<file path="src/rtl/serial_adder.sv">
// rtl/serial_adder.sv - digit-serial adder, DIGIT bits per clock, valid/ready on both sides
// Optional signed-overflow output Ovf is enabled by defining SERIAL_ADDER_OVF_EN.
module serial_adder #(
    parameter int WIDTH = 8,
    parameter int DIGIT = 2
) (
    input  logic             clk,
    input  logic             rst,
    input  logic             in_valid,
    output logic             in_ready,
    input  logic [WIDTH-1:0] A,
    input  logic [WIDTH-1:0] B,
    input  logic             Cin,
    output logic             out_valid,
    input  logic             out_ready,
    output logic [WIDTH-1:0] S,
    output logic             Cout
`ifdef SERIAL_ADDER_OVF_EN
    ,
    output logic             Ovf
`endif
);

    localparam int N  = WIDTH / DIGIT;
    localparam int CW = (N > 1) ? $clog2(N) : 1;

    typedef enum logic [1:0] {
        IDLE,
        RUN,
        DONE
    } state_t;

    state_t           r_state;
    state_t           w_state_next;
    logic [WIDTH-1:0] r_a;
    logic [WIDTH-1:0] r_b;
    logic [WIDTH-1:0] r_acc;
    logic             r_carry;
    logic [CW-1:0]    r_cnt;

    logic [DIGIT:0]   w_slice;
    logic [WIDTH-1:0] w_acc_next;
    logic             w_last;

    assign w_slice    = {1'b0, r_a[DIGIT-1:0]} + {1'b0, r_b[DIGIT-1:0]} + {{DIGIT{1'b0}}, r_carry};
    // Slice sum enters at the MSB end; widened concat keeps DIGIT == WIDTH legal.
    assign w_acc_next = WIDTH'({w_slice[DIGIT-1:0], r_acc} >> DIGIT);
    assign w_last     = (r_state == RUN) && (r_cnt == CW'(N - 1));

`ifdef SERIAL_ADDER_OVF_EN
    logic w_carry_into_msb;
    // Recover the carry into the top bit from that bit's sum and operand bits.
    assign w_carry_into_msb = w_slice[DIGIT-1] ^ r_a[DIGIT-1] ^ r_b[DIGIT-1];
`endif

    always_comb begin
        w_state_next = r_state;
        in_ready     = 1'b0;
        out_valid    = 1'b0;
        case (r_state)
            IDLE: begin
                in_ready = 1'b1;
                if (in_valid) begin
                    w_state_next = RUN;
                end
            end
            RUN: begin
                if (w_last) begin
                    w_state_next = DONE;
                end
            end
            DONE: begin
                out_valid = 1'b1;
                if (out_ready) begin
                    w_state_next = IDLE;
                end
            end
            default: w_state_next = IDLE;
        endcase
    end

    always_ff @(posedge clk or posedge rst) begin
        if (rst) begin
            r_state <= IDLE;
            r_a     <= '0;
            r_b     <= '0;
            r_acc   <= '0;
            r_carry <= 1'b0;
            r_cnt   <= '0;
            S       <= '0;
            Cout    <= 1'b0;
`ifdef SERIAL_ADDER_OVF_EN
            Ovf     <= 1'b0;
`endif
        end else begin
            r_state <= w_state_next;
            case (r_state)
                IDLE: begin
                    if (in_valid) begin
                        r_a     <= A;
                        r_b     <= B;
                        r_carry <= Cin;
                        r_cnt   <= '0;
                    end
                end
                RUN: begin
                    r_a     <= r_a >> DIGIT;
                    r_b     <= r_b >> DIGIT;
                    r_acc   <= w_acc_next;
                    r_carry <= w_slice[DIGIT];
                    r_cnt   <= r_cnt + CW'(1);
                    // S/Cout only change when a result completes.
                    if (w_last) begin
                        S    <= w_acc_next;
                        Cout <= w_slice[DIGIT];
`ifdef SERIAL_ADDER_OVF_EN
                        Ovf  <= w_carry_into_msb ^ w_slice[DIGIT];
`endif
                    end
                end
                default: ;
            endcase
        end
    end

endmodule

</file>
<file path="config.mk">
export PLATFORM = asap7
export DESIGN_NAME = serial_adder
export DESIGN_NICKNAME = d
export VERILOG_FILES = /design/src/rtl/serial_adder.sv
export SDC_FILE = /design/constraint.sdc
export NUM_CORES = 1
export LEC_CHECK = 0
export BUFFER_PORTS_ARGS = -buffer_cell BUFx2_ASAP7_75t_R
export CORE_ASPECT_RATIO = 1.1
export CORE_UTILIZATION = 55
export CORNER = TC
export DETAILED_ROUTE_END_ITERATION = 10
export PLACE_DENSITY = 0.76
export SYNTH_ARGS = -nofsm -noshare
export SYNTH_HDL_FRONTEND = slang
export SYNTH_SLANG_ARGS = --single-unit
</file>
<file path="constraint.sdc">
# times in ps, capacitances in fF
create_clock -name clk -period 360 [get_ports clk]
set_clock_uncertainty 15 [all_clocks]
set_input_delay 54 -clock clk [delete_from_list [all_inputs] [get_ports clk]]
set_output_delay 54 -clock clk [all_outputs]
set_load 2 [all_outputs]
</file>
==> metrics.txt, run 1 <==
data required time at the worst endpoint 291 ps; pin count of the biggest net entering global routing 37; Reg-to-Reg Start r_b[0]; Finished Layout Cells 302; crit end category output port; max-slew violation count 0; power per cell area 18300 nW/um^2; crit path launch type flop; clock-pin slew of the registers on the worst-case setup and hold paths 31 ps; top-count cell post-synth INVx1_ASAP7_75t_R; switching component of the power 0.000253 W; worst-skew pair later-pin latency 53 ps; average vias per placed instance 6.30; total of max-cap violations 0; Synth async-reset ratio 100%; yosys warns 1; area of the die 83.3 um^2; Ant. Diodes 0; unrepaired setup endpoints after global routing false; switching part of the total power 41.7%; DRC violations left 0; most used standard cells in the synthesized netlist INVx1_ASAP7_75t_R (37), DFFASRHQNx1_ASAP7_75t_R (36), AND3x1_ASAP7_75t_R (20); hold path depth 3; number of gates resized after cts 0; count of pins on the block boundary 32; final-stage net count 270; Setup Viol. Count Final 0; die height 9.48 um; detailed-route wire length per cell 1.55 um; design internal power 0.000354 W; DRT Pass-1 Iters 4; total number of H-tree levels 2; r2r worst-path depth 6; fraction of post-synthesis cell area in the top cell type by area 48.9%; final hold violation count 0; fraction of layout cells with a size suffix above 1 21.4%; global-route congestion overflow total 0; library cell occupying the most area in the post-synthesis netlist DFFASRHQNx1_ASAP7_75t_R; top post-synthesis cells by area DFFASRHQNx1_ASAP7_75t_R (49%), AOI211x1_ASAP7_75t_R (8.1%), AOI21x1_ASAP7_75t_R (6.7%); Critical path destination in_ready; Arr. time, crit path 236 ps; Port Buf Inserts 31; number of global-route vias before repair 1911; sum of internal, switching and leakage power 0.000607 W; Hold-fix buffers, CTS 0; clock network fraction of design power 12.0%; total CTS buffers 5; total half-perimeter wirelength after legalization and detailed placement 324 um; Setup TNS 0 ps; Routed Antenna Nets 0; clock sinks 36; global router's overall resource usage 7.70%; Worst setup startpoint r_state[0]; CTS tree done; worst-case setup margin in the final layout 54.8 ps; wire length of the first global-routing pass 832 um; Critical Path Fanout Max 33; endpoint of the worst-slack reg-to-reg timing path S[7]; Core ar. 49.2 um^2; Initial Utilization 56.8%; share of the clock period used by the worst path after layout 84.8%; total number of vias 1904; status finished clean; buffer cell driving the clock tree root BUFx2_ASAP7_75t_R; placement row count 27; number of violations reported at the end of detailed-routing iteration 0 49; Reg power frac 40.7%; post-synthesis instance total 184; maximum resistive drop on vdd 3.64 mV; worst-case headroom to the max-slew limit 60.8%; Max Clk Rate 3280 MHz; Synth cell types 23; post-synthesis sequential element count 36; part of the Yosys area used for sequential elements 48.9%; final core utilization 67.4%; number of setup buffers added after CTS 0; Synth Flop Type DFFASRHQNx1_ASAP7_75t_R; critical path class reg -> out; part of the total power dissipated in combinational logic 47.3%; summed instance area of the synthesized netlist 27.9 um^2; final weighted congestion in routability-driven placement 0.512; final wirelength 469 um; Die Span X 8.80 um; Cell Count Post-Placement 294; area growth from synthesis to final layout 18.7%; average instance area after synthesis 0.152 um^2; reg-to-reg slack, setup 100 ps; leakage power 19.1 nW; worst slack at placement 101 ps; maximum clock path buffer count 2; minimum clock period 305 ps; path class of the lowest-slack min-delay path in -> reg; Least-Margin Pin Slew 125 ps
state kept, by name, summed over array words and instances, names as in the netlist:
name     flops
r_state      2
r_b          8
r_carry      1
r_acc        6
Cout         1
r_cnt        2
S            8
r_a          8
through the flow:
| stage | hold WS [ps] | instance area [um^2] |
|---|---|---|
| after floorplan | 40.6 | 29.5 |
| after global placement | 42.4 | 32.4 |
| after detailed placement | 43.2 | 32.4 |
| after CTS | 3.45 | 33.2 |
| after global routing | 2.88 | 33.2 |
| final | 4.95 | 33.2 |
kinds of logic after synthesis:
logic type / after synthesis / share of synthesized area [%]
AO/OA/AOI/OAI: 55 / 26.4
adder cells (fa/ha/maj): 2 / 1.46
buffers and inverters: 53 / 10.8
flip-flops: 36 / 48.9
other: 1 / 0.157
AND/OR/NAND/NOR: 37 / 12.4
power by group through the flow:
stage / combinational [W] / sequential [W] / clock (W)
2_1_floorplan: 0.000266 / 0.000245 / 0
3_5_place_dp: 0.000287 / 0.000252 / 0
5_1_grt: 0.000304 / 0.000251 / 0.0000768
4_1_cts: 0.000289 / 0.000247 / 0.0000738
3_3_place_gp: 0.000284 / 0.000250 / 0
6_report: 0.000287 / 0.000247 / 0.0000731
placed cells by master, fill, tap and decap left out:
cell type	Yosys	layout
AND2x2_ASAP7_75t_R	3	3
AND2x4_ASAP7_75t_R	1	1
AND3x1_ASAP7_75t_R	20	20
AND4x1_ASAP7_75t_R	10	10
AO211x2_ASAP7_75t_R	1	1
AO21x1_ASAP7_75t_R	2	2
AO22x1_ASAP7_75t_R	6	6
AO22x2_ASAP7_75t_R	2	2
AO32x1_ASAP7_75t_R	14	14
AOI211x1_ASAP7_75t_R	13	13
AOI21x1_ASAP7_75t_R	16	16
BUFx2_ASAP7_75t_R	8	36
BUFx3_ASAP7_75t_R	3	4
BUFx8_ASAP7_75t_R	0	2
DFFASRHQNx1_ASAP7_75t_R	36	36
FAx1_ASAP7_75t_R	2	2
INVx1_ASAP7_75t_R	37	37
INVx2_ASAP7_75t_R	2	2
INVx3_ASAP7_75t_R	0	1
NAND2x1_ASAP7_75t_R	1	1
NOR2x1_ASAP7_75t_R	1	1
OA21x2_ASAP7_75t_R	1	1
OR4x1_ASAP7_75t_R	1	1
TIEHIx1_ASAP7_75t_R	1	36
final cells by class:
cell class / count / area, um^2
Clock buffer: 7 / 0.714
Clock inverter: 1 / 0.0729
Fill cell: 287 / 16.1
Inverter: 39 / 1.74
Multi-Input combinational cell: 94 / 11.2
Sequential cell: 36 / 13.6
Tap cell: 54 / 1.57
Tie cell: 36 / 1.57
Timing Repair Buffer: 35 / 2.61
worst max-delay path, cell delays in order (launching register included):
cell and delay [ps]:
DFFASRHQNx1_ASAP7_75t_R 74, BUFx3_ASAP7_75t_R 49, AND2x2_ASAP7_75t_R 35, BUFx2_ASAP7_75t_R 21
layer usage:
| metal | share of wire, % | routed length, um | global-route usage (%) | up-vias |
|---|---|---|---|---|
| M1 | - | - | - | 730 |
| M3 | 52 | 243 | 15.8 | 106 |
| M2 | 35 | 163 | 15.8 | 1048 |
| M4 | 9.8 | 46 | 3.18 | 20 |
| M5 | 3.4 | 16 | 2.84 | 0 |
| M6 | 0 | 0 | 0 | 0 |
| M7 | 0 | 0 | 0 | - |
worst min-delay path by stage:
stage | slack [ps] | from | endpoint
2_1_floorplan | 41 | r_acc[2] | r_acc[2]
3_3_place_gp | 42 | r_acc[2] | r_acc[2]
3_5_place_dp | 43 | S[0] | S[0]
4_1_cts | 3 | out_ready | r_state[1]
5_1_grt | 3 | out_ready | r_state[1]
6_report | 5 | out_ready | r_state[1]
(Power assumes the default switching activity.)
==> run 2, diff against run 1 <==
--- a/config.mk
+++ b/config.mk
@@ -5,12 +5,13 @@
 export SDC_FILE = /design/constraint.sdc
 export NUM_CORES = 1
 export LEC_CHECK = 0
+export ABC_AREA = 1
 export BUFFER_PORTS_ARGS = -buffer_cell BUFx2_ASAP7_75t_R
 export CORE_ASPECT_RATIO = 1.1
 export CORE_UTILIZATION = 55
 export CORNER = TC
 export DETAILED_ROUTE_END_ITERATION = 10
-export PLACE_DENSITY = 0.76
+export PLACE_DENSITY = 0.75
 export SYNTH_ARGS = -nofsm -noshare
 export SYNTH_HDL_FRONTEND = slang
 export SYNTH_SLANG_ARGS = --single-unit
==> constraint.sdc (replaced) <==
# times in ps, capacitances in fF
create_clock -name clk -period 297 [get_ports clk]
set_clock_uncertainty 15 [all_clocks]
set_input_delay 44.55 -clock clk [delete_from_list [all_inputs] [get_ports clk]]
set_output_delay 44.55 -clock clk [all_outputs]
set_load 2 [all_outputs]
==> run 2 against run 1 <==
Against the previous run:
- global-route usage is 0.88 points lower
- combinational power grew 83%
- sequential power is 15% higher
- via count rose by 2.6%
- synthesized cell count increased by 25%
- sequential share of layout area fell by 5.8 points
- wire length up 0.21%
- cell area rose by 16%
- worst hold slack worse by 0.26 ps
- first-iteration DRC count down 82%
- final cell count is 21% higher
- worst setup slack got worse by 44 ps
- critical path type unchanged
- largest cell class is now multi-input gates
==> metrics.txt, run 2 <==
worst-case setup margin in the final layout 10.7 ps; yosys warns 1; critical path class reg -> out; path class of the lowest-slack min-delay path in -> reg; pin count of the biggest net entering global routing 25; Regs by FF count S: 8 flops, r_a: 8 flops, r_b: 8 flops; Ant. Diodes 0; max-slew violation count 0; worst-skew pair later-pin latency 52 ps; total number of H-tree levels 2; Die Span X 9.32 um; Max Clk Rate 3490 MHz; filler cell count 327; endpoint of the worst-slack reg-to-reg timing path r_a[0]; Core ar. 57.1 um^2; fraction of post-synthesis cell area in the top cell type by area 42.1%; DRT Pass-1 Iters 3; beginning of the worst hold path in_valid; Synth Flop Type DFFASRHQNx1_ASAP7_75t_R; status finished clean; clock network fraction of design power 9.0%; Reg power frac 32.0%; switching part of the total power 48.2%; Worst setup startpoint r_state[1]; Initial Utilization 56.8%; crit end category output port; Sequential cell area 13.6 um^2; maximum resistive drop on vdd 7.46 mV; fraction of layout cells with a size suffix above 1 23.9%; global-route congestion overflow total 0; average instance area after synthesis 0.141 um^2; number of violations reported at the end of detailed-routing iteration 0 9; most common cell after layout, fill and taps aside INVx1_ASAP7_75t_R; die height 10.1 um; area growth from synthesis to final layout 19.1%; leakage power 22.6 nW; maximum clock path buffer count 2; switching component of the power 0.000429 W; Synth cell types 22; minimum clock period 286 ps; CTS tree done; final hold violation count 0; total CTS buffers 5; Routed Antenna Nets 0; worst-case headroom to the max-slew limit 62.2%; total of max-cap violations 0; buffer cell driving the clock tree root BUFx2_ASAP7_75t_R; share of the clock period used by the worst path after layout 96.4%; Arr. time, crit path 227 ps; Hold WS 4.69 ps; total half-perimeter wirelength after legalization and detailed placement 348 um; placement row count 29; global router's overall resource usage 6.82%; final weighted congestion in routability-driven placement 0.523; count of pins on the block boundary 32; design internal power 0.000461 W; final-stage net count 328; Port Buf Inserts 31; total number of vias 1953; final standard cell area without fillers 38.6 um^2; wire length of the first global-routing pass 819 um; Reg-to-Reg Start r_state[1]; detailed-route wire length per cell 1.29 um; Critical Path Fanout Max 16; number of global-route vias before repair 1953; Critical path destination in_ready; area of the die 93.7 um^2; reg-to-reg slack, setup 35 ps; DRC violations left 0; part of the Yosys area used for sequential elements 42.1%; average vias per placed instance 5.37; data required time at the worst endpoint 237 ps; worst slack at placement 39.9 ps; top-count cell post-synth INVx1_ASAP7_75t_R; Synth async-reset ratio 100%; summed instance area of the synthesized netlist 32.4 um^2; r2r worst-path depth 5; post-synthesis sequential element count 36; post-synthesis instance total 230; most used cells in the layout excluding fill and tap cells INVx1_ASAP7_75t_R (51), BUFx2_ASAP7_75t_R (44), DFFASRHQNx1_ASAP7_75t_R (36), TIEHIx1_ASAP7_75t_R (36), NAND2x1_ASAP7_75t_R (35); clock sinks 36; final core utilization 67.7%; Least-Margin Pin Slew 121 ps; clock-pin slew of the registers on the worst-case setup and hold paths 33 ps; Setup Viol. Count Final 0; area of the multi-input gates 14.9 um^2; unrepaired setup endpoints after global routing false; power per cell area 23000 nW/um^2; most used standard cells in the synthesized netlist INVx1_ASAP7_75t_R (51), DFFASRHQNx1_ASAP7_75t_R (36), NAND2x1_ASAP7_75t_R (35); library cell occupying the most area in the post-synthesis netlist DFFASRHQNx1_ASAP7_75t_R; Placement Cell Area 37.4 um^2; part of the total power dissipated in combinational logic 59.0%; Setup TNS 0 ps; final wirelength 470 um; top post-synthesis cells by area DFFASRHQNx1_ASAP7_75t_R (42%), NAND3x1_ASAP7_75t_R (11%), NAND2x1_ASAP7_75t_R (9.4%); crit path launch type flop
-- run 2: cell count changes in the layout (fill, tap and decap cells not counted), sizes merged, moves of 15 or more --
cell	delta
OAI21	+17
INV	+15
NAND3	+22
NAND2	+35
NOR2	+21
AND3	-20
-- run 2: worst max-delay path, stage by stage (launching register included) --
cell                     delay (ps)
DFFASRHQNx1_ASAP7_75t_R          82
BUFx6f_ASAP7_75t_R               39
AND2x2_ASAP7_75t_R               30
BUFx2_ASAP7_75t_R                22
-- run 2: cell families (layout without fill, tap and decap cells) --
kind of cell,Yosys count,in the layout,synth area share [%]
adders and majority gates,2,2,1.26
DFF,36,36,42.1
and+or+nand+nor,82,82,29.6
other,1,36,0.135
buffers and inverters,67,108,12.0
AOI/OAI and AO/OA,42,42,15.0
-- run 2: cell type report --
cell class	count	share of cell area, %
Clock buffer	8	1.77
Tap cell	58	4.38
Timing Repair Buffer	45	9.40
Sequential cell	36	35.3
Multi-Input combinational cell	126	38.5
Inverter	55	6.57
Tie cell	36	4.08
-- run 2: worst min path at each step --
stage / end / slack (ps) / depth (start not counted)
after floorplan: r_a[6] / 32 / 2
after CTS: r_cnt[1] / 3 / 4
after global routing: r_cnt[1] / 2 / 4
final: r_cnt[1] / 5 / 4
after detailed placement: r_b[7] / 47 / 1
after global placement: r_b[7] / 46 / 1
-- run 2: routing by layer --
metal	part of all wire, %	vias up	wire, um	GRT usage [%]
M2	34	1057	158	13.4
M3	54	72	255	14.5
M6	0	0	0	0
M4	7.4	24	35	2.48
M1	-	800	-	-
M7	0	-	0	0
M5	4.3	0	20	2.94
-- run 2: stage by stage --
step	cells	power, W
2_1_floorplan	265	0.000767
3_3_place_gp	349	0.000806
3_5_place_dp	349	0.000812
4_1_cts	364	0.000895
5_1_grt	364	0.000926
6_report	364	0.000890
-- run 2: power by group through the flow --
| stage | combinational [W] | sequential, W | clock, W |
|---|---|---|---|
| final | 0.000525 | 0.000285 | 0.0000801 |
| after global routing | 0.000551 | 0.000289 | 0.0000855 |
| after CTS | 0.000528 | 0.000285 | 0.0000818 |
| after detailed placement | 0.000517 | 0.000294 | 0 |
| after global placement | 0.000513 | 0.000293 | 0 |
| after floorplan | 0.000484 | 0.000283 | 0 |
-- run 2: repair_timing --
action,CTS,global route
hold buffers,6,0
pin swaps,0,0
gates resized for setup,1,2
endpoints found under the setup margin,2,1
setup buffers,1,0
hold endpoints to repair,10,0
==> run 3, diff against run 2 <==
==> config.mk (replaced) <==
export PLATFORM = asap7
export DESIGN_NAME = serial_adder
export DESIGN_NICKNAME = d
export VERILOG_FILES = /design/src/rtl/serial_adder.sv
export SDC_FILE = /design/constraint.sdc
export NUM_CORES = 1
export LEC_CHECK = 0
export ABC_AREA = 0
export BUFFER_PORTS_ARGS = -buffer_cell BUFx2_ASAP7_75t_R
export CORE_ASPECT_RATIO = 1.1
export CORE_UTILIZATION = 30
export CORNER = TC
export DETAILED_ROUTE_END_ITERATION = 10
export PLACE_DENSITY = 0.46
export SYNTH_ARGS = -nofsm -noshare
export SYNTH_HDL_FRONTEND = slang
export SYNTH_SLANG_ARGS = --single-unit
==> run 3 against run 2 <==
Against the previous run:
- total power down 15%
- global-route usage fell by 1.6 points
- sequential power increased by 5%
- clock power is 12% higher
- wire length rose by 16%
- sequential share of layout area rose by 4.5 points
- utilization shrank 30 points
- critical path depth is the same
- non-clock buffer count shrank 5
- fmax grew 0.23%
- critical path type unchanged
- largest power group unchanged
==> metrics.txt, run 3 (synthesized netlist as in run 1, its figures left out) <==
endpoint of the worst-slack reg-to-reg timing path S[7]; worst-case headroom to the max-slew limit 62.4%; count of pins on the block boundary 32; area growth from synthesis to final layout 22.5%; DRT Pass-1 Iters 3; final weighted congestion in routability-driven placement 0.517; critical path class reg -> out; crit end category output port; most used cells in the layout excluding fill and tap cells INVx1_ASAP7_75t_R (37), BUFx2_ASAP7_75t_R (37), DFFASRHQNx1_ASAP7_75t_R (36), TIEHIx1_ASAP7_75t_R (36), AND3x1_ASAP7_75t_R (20); fraction of layout cells with a size suffix above 1 22.9%; pin count of the biggest net entering global routing 37; Arr. time, crit path 226 ps; detailed-route wire length per cell 1.67 um; Placement Cell Area 33.2 um^2; final standard cell area without fillers 34.2 um^2; clock-pin slew of the registers on the worst-case setup and hold paths 35 ps; final wirelength 547 um; worst-skew pair later-pin latency 53 ps; Initial Utilization 30.6%; filler cell count 493; Ant. Diodes 0; max-slew violation count 0; Critical Path Fanout Max 20; status finished clean; area of the die 136 um^2; area of the multi-input gates 11.2 um^2; Regs by FF count S: 8 flops, r_a: 8 flops, r_b: 8 flops; Max Clk Rate 3500 MHz; wire length of the first global-routing pass 911 um; maximum resistive drop on vdd 4.39 mV; Hold WS 7.12 ps; DRC violations left 0; minimum clock period 286 ps; Worst setup startpoint r_state[0]; final hold violation count 0; final-stage net count 275; maximum clock path buffer count 2; global router's overall resource usage 5.25%; buffer cell driving the clock tree root BUFx2_ASAP7_75t_R; Least-Margin Pin Slew 120 ps; Port Buf Inserts 31; Routed Antenna Nets 0; Setup TNS 0 ps; reg-to-reg slack, setup 38 ps; Sequential cell area 13.6 um^2; Cell Count Post-Placement 316; total number of vias 1932; number of violations reported at the end of detailed-routing iteration 0 31; total CTS buffers 5; path class of the lowest-slack min-delay path in -> reg; Critical path destination in_ready; total number of H-tree levels 2; number of global-route vias before repair 1888; Setup Viol. Count Final 0; share of the clock period used by the worst path after layout 96.2%; data required time at the worst endpoint 237 ps; unrepaired setup endpoints after global routing false; Finished Layout Cells 327; Die Span X 11.2 um; total half-perimeter wirelength after legalization and detailed placement 369 um; global-route congestion overflow total 0; CTS tree done; clock sinks 36; leakage power 19.9 nW; power per cell area 22000 nW/um^2; sum of internal, switching and leakage power 0.000753 W; crit path launch type flop; average vias per placed instance 5.91; Reg-to-Reg Start r_b[0]; r2r worst-path depth 6; die height 12.1 um; Core ar. 91.2 um^2; placement row count 37; total of max-cap violations 0
==> run 3: report_power, final <==
part	switching (W)	leakage [nW]	internal, W	total (W)
clock	0.0000489	0.895	0.0000409	0.0000898
combinational	0.000207	12.5	0.000156	0.000363
sequential	0.0000567	6.52	0.000244	0.000300
==> run 3: routing by layer <==
| metal | GRT usage [%] | up-vias | routed length [um] |
|---|---|---|---|
| M7 | 0 | - | 0 |
| M6 | 0 | 0 | 0 |
| M5 | 1.94 | 0 | 16 |
| M4 | 2.06 | 21 | 42 |
| M3 | 9.96 | 80 | 266 |
| M2 | 11.9 | 1091 | 221 |
| M1 | - | 740 | - |
==> run 3: cell type report <==
class	instances	area share, %
Inverter	39	5.07
Clock buffer	7	2.09
Sequential cell	36	39.9
Tap cell	74	6.31
Tie cell	36	4.60
Clock inverter	1	0.213
Timing Repair Buffer	40	9.03
Multi-Input combinational cell	94	32.8
==> run 3: stage by stage <==
| stage | setup WS, ps | util, % |
|---|---|---|
| 2_1_floorplan | 55.5 | - |
| 3_3_place_gp | 44.7 | 36.4 |
| 3_5_place_dp | 40.9 | 36.4 |
| 4_1_cts | 1.56 | 37.3 |
| 5_1_grt | 2.56 | 37.5 |
| 6_report | 11.4 | 37.5 |
==> run 3: critical path, cell delays in order (launching register included) <==
cell                     delay [ps]
DFFASRHQNx1_ASAP7_75t_R          76
BUFx3_ASAP7_75t_R                41
AND2x2_ASAP7_75t_R               31
BUFx2_ASAP7_75t_R                21
==> run 3: timing repair <==
| item | in CTS | in global routing |
|---|---|---|
| hold buffers | 1 | 0 |
| endpoints found under the setup margin | 0 | 1 |
| resized for setup | 0 | 0 |
| setup buffers | 0 | 2 |
| endpoints found under the hold margin | 1 | 0 |
==> run 3: worst min-delay path by stage <==
stage / cells past startpoint / endpoint / startpoint / slack [ps]
after floorplan: 2 / r_state[1] / out_ready / 40
after detailed placement: 1 / r_acc[2] / r_acc[2] / 43
after global routing: 3 / r_a[6] / A[6] / 3
final: 3 / r_b[6] / B[6] / 7
after global placement: 1 / r_acc[3] / r_acc[3] / 43
after CTS: 3 / r_a[6] / A[6] / 6
